### config.mk
export PLATFORM = ihp-sg13g2
export DESIGN_NAME = mux_4_to_1_rr_ctrl
export DESIGN_NICKNAME = d
export VERILOG_FILES = /design/src/rtl/mux_4_to_1_rr_ctrl.sv
export SDC_FILE = /design/constraint.sdc
export NUM_CORES = 1
export LEC_CHECK = 0
export BUFFER_PORTS_ARGS = -buffer_cell sg13g2_buf_4
export CORE_AREA = 20 20 83 86
export CTS_BUF_LIST = sg13g2_buf_8
export DETAILED_ROUTE_END_ITERATION = 12
export DIE_AREA = 0 0 103 106
export GPL_ROUTABILITY_DRIVEN = 0
export PLACE_DENSITY = 0.81
export SLEW_MARGIN = 20
export SYNTH_ARGS = -nofsm -noshare
export SYNTH_HDL_FRONTEND = slang
export SYNTH_SLANG_ARGS = --single-unit
export TNS_END_PERCENT = 100
### constraint.sdc
create_clock -name clk -period 1.1 [get_ports clk]
set_input_delay 0.055 -clock clk [delete_from_list [all_inputs] [get_ports clk]]
set_output_delay 0.055 -clock clk [all_outputs]
set_load 0.005 [all_outputs]
### src/rtl/mux_4_to_1_rr_ctrl.sv
// Round-robin arbiter and sequencer for a shared 4:1 mux with bounded-burst tenures.
// The owner's word is presented combinationally with a valid/ready handshake.
module mux_4_to_1_rr_ctrl #(
  parameter int unsigned DW        = 8,
  parameter int unsigned MAX_BURST = 4
) (
  input  logic            clk,
  input  logic            rst_n,
  input  logic [3:0]      req,
  input  logic [4*DW-1:0] req_data,
  input  logic            out_ready,
  output logic [1:0]      sel,
  output logic [3:0]      gnt,
  output logic            out_valid,
  output logic [DW-1:0]   out_data,
  output logic [3:0]      ack,
  output logic            busy
);

  localparam int unsigned CW = $clog2(MAX_BURST + 1);
  localparam logic [CW-1:0] LastBeat = CW'(MAX_BURST - 1);

  typedef enum logic {StIdle, StBusy} state_e;

  state_e        r_state;
  logic [1:0]    r_sel;
  logic [3:0]    r_gnt;
  logic [1:0]    r_last;
  logic [CW-1:0] r_burst_cnt;

  logic [1:0] w_winner;
  logic [1:0] w_idx;
  logic       w_found;
  logic       w_xfer;

  // Search starts just after the previous owner so every requester gets a turn.
  always_comb begin
    w_winner = 2'd0;
    w_idx    = 2'd0;
    w_found  = 1'b0;
    for (int i = 1; i <= 4; i++) begin
      w_idx = r_last + 2'(i);
      if (!w_found && req[w_idx]) begin
        w_winner = w_idx;
        w_found  = 1'b1;
      end
    end
  end

  always_comb begin
    out_valid = (r_state == StBusy) && req[r_sel];
    out_data  = req_data[32'(r_sel) * DW +: DW];
    w_xfer    = out_valid && out_ready;
    ack       = w_xfer ? (4'b0001 << r_sel) : 4'b0000;
    busy      = (r_state == StBusy);
    sel       = r_sel;
    gnt       = r_gnt;
  end

  always_ff @(posedge clk or negedge rst_n) begin
    if (!rst_n) begin
      r_state     <= StIdle;
      r_sel       <= 2'd0;
      r_gnt       <= 4'b0000;
      r_last      <= 2'd3;
      r_burst_cnt <= '0;
    end else begin
      unique case (r_state)
        StIdle: begin
          if (w_found) begin
            r_sel       <= w_winner;
            r_gnt       <= 4'b0001 << w_winner;
            r_burst_cnt <= '0;
            r_state     <= StBusy;
          end
        end
        StBusy: begin
          if (!req[r_sel]) begin
            r_state     <= StIdle;
            r_last      <= r_sel;
            r_gnt       <= 4'b0000;
            r_burst_cnt <= '0;
          end else if (w_xfer && (r_burst_cnt == LastBeat)) begin
            r_state     <= StIdle;
            r_last      <= r_sel;
            r_gnt       <= 4'b0000;
            r_burst_cnt <= '0;
          end else if (w_xfer) begin
            r_burst_cnt <= r_burst_cnt + CW'(1);
          end
        end
        default: r_state <= StIdle;
      endcase
    end
  end

endmodule

==> results of run 1 <==
routing by layer:
layer	track usage, %	share of wire [%]
Metal2	20.3	64
Metal3	6.62	31
Metal4	0.322	5.0
Metal5	0	0
flip-flops by register name, indices dropped and copies added, names as in the netlist:
signal / flops
r_burst_cnt: 3
sel: 2
busy: 1
r_last: 2
gnt: 4
how the worst min path moves through the flow:
stage | depth (start not counted) | slack (ps) | endpoint
6_report | 1 | 140 | busy$_DFF_PN0_
5_1_grt | 1 | 150 | busy$_DFF_PN0_
4_1_cts | 1 | 140 | busy$_DFF_PN0_
3_5_place_dp | 3 | 270 | r_burst_cnt[0]$_DFFE_PN0P_
3_3_place_gp | 3 | 270 | r_burst_cnt[0]$_DFFE_PN0P_
2_1_floorplan | 0 | 150 | busy$_DFF_PN0_
cell type report:
type	count	share of cell area [%]
multi-input cells	73	37.3
repair buffers	67	35.8
flip-flops and latches	12	23.2
clock buffers	3	2.79
inverters	4	0.858
cell usage in the layout (no fill, tap or decap), drive strengths merged, types with 3 or more instances in the layout:
cell type,n
nand2b,5
a21oi,7
nor2,9
mux4,9
a22oi,5
inv,4
nand2,10
and2,3
buf,70
o21ai,10
dfrbpq,12
nand3,3
worst max-delay path, delay by kind of cell, from the launching register on:
kind | cells | cell delay, ps
flip-flops | 1 | 200
AND/OR/NAND/NOR | 3 | 350
buffers and inverters | 1 | 110
multiplexers | 1 | 210
power by group through the flow:
stage | sequential [mW] | combinational, mW | clock, mW
after floorplan | 0.937 | 0.785 | 0
after global placement | 0.956 | 1.34 | 0
after detailed placement | 0.962 | 1.36 | 0
after CTS | 0.958 | 1.38 | 0.309
after global routing | 0.981 | 1.47 | 0.325
final | 0.962 | 1.37 | 0.305
cells by family after synthesis:
group,synth area share (%)
simple gates,20.6
compound gates,14.7
flops,36.7
mux,23.7
buf+inv,4.30
==> impl_metrics.yaml, run 1 <==
power:
  ir_drop_uv: 5200
  powerDensity_nw_per_um2: 1040
  p_switching_uw: 752
  internal-power_mw: 1.89
  pwr-share-clk_pct: 11.6
  fin_total_pwr_mw: 2.64
  pwr-share-seq_pct: 36.4
  p_leak_nw: 102
  swShare_pct: 28.5
  pwr-share-comb_pct: 52.0
floorplanning:
  coreArea_sq_um: 3770
  die-area_sq_um: 10900
  initial_core_util_pct: 42.5
  taps: 0
  die_w_um: 103
  ios: 59
  row_count: 16
  die_h_um: 106
global_route:
  grt_max_degree: 9
  grt_pass1_wl_um: 7200
  grt_pass1_vias: 986
  grt_usage_pct: 6.25
  grt-ovfl-total: 0
  antenna_found_initial: 0
timing:
  hold_slack_ps: 141
  fanout_violations: 0
  drv_slew: 0
  fin_crit_sh_pct: 95.7
  slew_headroom_pct: 91.1
  finalHoldViolations: 0
  fmax_mhz: 950
  setup_viol: 0
  max_slew.worst_pin.slew_ps: 223
  setup-tns-final_ps: 0
  fin_skew_ps: 3.31
  setup_ws_ps: 47.5
  period_minus_slack_ps: 1050
critical_path:
  crit_slowest_cell: "mux4_1"
  critPathRequiredTime_ps: 1040
  crit_type: "reg -> out"
  crit_path_max_fanout: 5
  reg2regPathDepth: 5
  crit_path_start_kind: "flip-flop"
  crit_arrival_ps: 1000
  r2r_end: "r_last[1]$_DFFE_PN1P_"
  rrSetupSlack_ps: 70
  crit_start: "sel[1]$_DFFE_PN0P_"
  worstSetupEndpointType: "output port"
  critical_path.cell_chain: "mux4_1, and2_2, nand3_1, nor2_1, buf_4"
  reg2reg_from: "sel[1]$_DFFE_PN0P_"
  cpPeakStageDelay_ps: 210
  crit_end: "ack[1]"
route:
  firstDrtPassIters: 4
  via_per_inst: 6.01
  drc: 0
  ant_nets: 0
  route.metal3.wl_um: 1560
  wl_um: 5010
  wl_metal4_um: 250
  drt_iter0_markers: 37
  drt-metal2-wl_um: 3200
  routed-via-count: 956
  wl_per_cell_um: 31.5
layout:
  final-seq-area_sq_um: 590
  drive_gt1_share_pct: 41.5
  multi_input_area_sq_um: 947
  final_cells: 159
  antennaDiodeCount: 0
  fillers: 181
  area_growth_syn_to_layout_pct: 58.4
  layout.nets: 200
  postLayoutCoreUtil_pct: 67.3
  postLayoutCellArea_sq_um: 2540
clocking:
  cts_resized: 1
  cts_buffer_depth: 2
  path_clk_slew_ps: 30
  cts_sinks: 12
  clock_latency_ps: 130
  cts_setup_buffers: 0
  cts-root-buf: "buf_8"
  ctsHtreeMaxLevel: 1
  cts_made_buffers: 3
  cts_tree: "built"
  postCtsHoldBufs: 0
synth:
  avgSynthCellArea_sq_um: 17.2
  synthTopCellsByArea: "dfrbpq_1 37%, mux4_1 21%, o21ai_1 5.7%"
  synth.distinct_cells: 24
  seq_area_frac_synth_pct: 36.7
  ys_top_cells_by_count: "12 x dfrbpq_1, 10 x o21ai_1, 9 x mux4_1, 9 x nand2_1, 8 x nor2_1"
  synth_top_cell_area_share_pct: 36.7
  synth_seq_cells: 12
  netlist_area_sq_um: 1600
  syn_nets: 132
  yosys.area.top_type: "dfrbpq_1"
  synth_ff_type: "dfrbpq_1"
  yosys.cell_count.top_type: "dfrbpq_1"
  synthCells: 93
  yosysWarnings: 1
place:
  dp_cells: 156
  port_buffers: 58
  dpl.hpwl_um: 4280
  dp_slack_ps: 67.2
  place_area_sq_um: 2460
run:
  maxCapViolations: 0
status:
  status: "complete, no violations"
hold_path:
  min_path_type: "in -> async"
(Power assumes the default switching activity.)
==> inputs of run 2 (changes only) <==
Clock period 1.1 ns to 1.3 ns, I/O delays scaled along.
==> run 2 against run 1 <==
Compared with the run above:
- routed wire length down 2.7%
- sequential share of layout area up 0.16 points
- flip-flop and latch count unchanged
- critical path type unchanged
- highest routed layer unchanged
==> impl_metrics.yaml, run 2 (same netlist as run 1, synthesis figures left out) <==
status:
  status: "complete, no violations"
power:
  p_leak_nw: 101
  powerDensity_nw_per_um2: 876
  ir_drop_uv: 6410
clocking:
  cts_tree: "built"
  cts_sinks: 12
  cts-root-buf: "buf_8"
  cts_buffer_depth: 2
  clock_latency_ps: 130
  postCtsHoldBufs: 0
  cts_made_buffers: 3
  path_clk_slew_ps: 30
  cts_setup_buffers: 0
  ctsHtreeMaxLevel: 1
global_route:
  grt_use_metal4_pct: 0
  use_metal3_pct: 7.21
  antenna_found_initial: 0
  grt_usage_pct: 6.17
  top_usage_layer: "Metal2"
  grt-ovfl-total: 0
  grtUsagemetal2_pct: 19.4
  grt_pass1_wl_um: 7110
  grt_max_degree: 9
  grt_pass1_vias: 929
route:
  via_per_inst: 6.01
  drt_iter0_markers: 32
  wl_um: 4870
  route.metal3.wl_um: 1560
  ant_nets: 0
  drc: 0
  firstDrtPassIters: 4
  drt-metal2-wl_um: 3190
  wl_metal4_um: 133
  routed-via-count: 938
  wl_per_cell_um: 31.2
critical_path:
  crit_arrival_ps: 1120
  crit_path_max_fanout: 7
  worstSetupEndpointType: "output port"
  critPathRequiredTime_ps: 1240
  crit_type: "reg -> out"
  crit_path_start_kind: "flip-flop"
timing:
  setup_viol: 0
  max_slew.worst_pin.slew_ps: 221
  period_minus_slack_ps: 1190
  fanout_violations: 0
  fin_skew_ps: 1.22
  fmax_mhz: 841
  rsz0062_at_grt: "no"
  slew_headroom_pct: 91.2
  fin_crit_sh_pct: 91.4
  setup-tns-final_ps: 0
  finalHoldViolations: 0
  drv_slew: 0
run:
  maxCapViolations: 0
layout:
  drive_gt1_share_pct: 41.0
  final_common_cell: "buf_4"
  area_growth_syn_to_layout_pct: 56.9
  postLayoutCoreUtil_pct: 66.6
  antennaDiodeCount: 0
  layout.nets: 197
  layout_common_cells: "58 x buf_4, 12 x dfrbpq_1, 10 x o21ai_1"
  largest_reg_flops: 4
floorplanning:
  initial_core_util_pct: 42.5
  die_w_um: 103
  die_h_um: 106
  coreArea_sq_um: 3770
  ios: 59
  row_count: 16
  taps: 0
  die-area_sq_um: 10900
place:
  dpl.hpwl_um: 4310
  port_buffers: 58
hold_path:
  min_path_type: "in -> async"
[run 2: changes by cell type in the layout (fill, tap and decap cells not counted)]
| cell | delta |
|---|---|
| dfrbpq_2 | -1 |
| buf_2 | -1 |
| buf_1 | -2 |
| dfrbpq_1 | +1 |
[run 2: routing by layer]
layer | vias up | part of all wire, %
Metal5 | - | 0
Metal1 | 496 | -
Metal3 | 19 | 32
Metal2 | 423 | 65
Metal4 | 0 | 2.7
[run 2: final timing paths]
check / start / endpoint / slack, ps / cells after the start
max: sel[1]$_DFFE_PN0P_ / ack[0] / 110 / 5
min: rst_n / gnt[3]$_DFFE_PN0P_ / 150 / 1
max reg2reg: sel[1]$_DFFE_PN0P_ / r_last[1]$_DFFE_PN1P_ / 300 / 4
min reg2reg: r_burst_cnt[1]$_DFFE_PN0P_ / r_burst_cnt[1]$_DFFE_PN0P_ / 330 / 2
max in group asynchronous: rst_n / r_last[0]$_DFFE_PN1P_ / 950 / 2
min in group clk: out_ready / r_burst_cnt[0]$_DFFE_PN0P_ / 160 / 3
[run 2: critical path, stage by stage, from the launching register on]
cell,delay [ps]
dfrbpq_1,190
mux4_1,280
and2_2,180
nand2_2,80
nor3_1,120
buf_4,130
[run 2: repair_timing]
item                                    in CTS  in global routing
endpoints found under the setup margin       0                  2
hold endpoints to repair                     0                  0
resized for setup                            0                  1
[run 2: final cells by class]
| class | count | area, sq um |
|---|---|---|
| fillers | 191 | 1260 |
| multi-input cells | 73 | 947 |
| repair buffers | 64 | 885 |
| flip-flops and latches | 12 | 588 |
| clock buffers | 3 | 70.8 |
| inverters | 4 | 21.8 |
[run 2: report_power, final]
group	switching [mW]	total, mW	internal, mW
Combinational	0.435	1.13	0.695
Sequential	0.100	0.816	0.715
Clock	0.0850	0.255	0.170
[run 2: stage by stage]
stage	worst slack (ps)	instances	cell area (sq um)	power [mW]	hold WS, ps
after floorplan	392	93	1600	1.46	162
after global placement	260	153	2440	1.92	285
after detailed placement	219	153	2440	1.96	286
after CTS	66.2	156	2510	2.22	151
after global routing	15.8	156	2510	2.32	155
final	112	156	2510	2.20	153
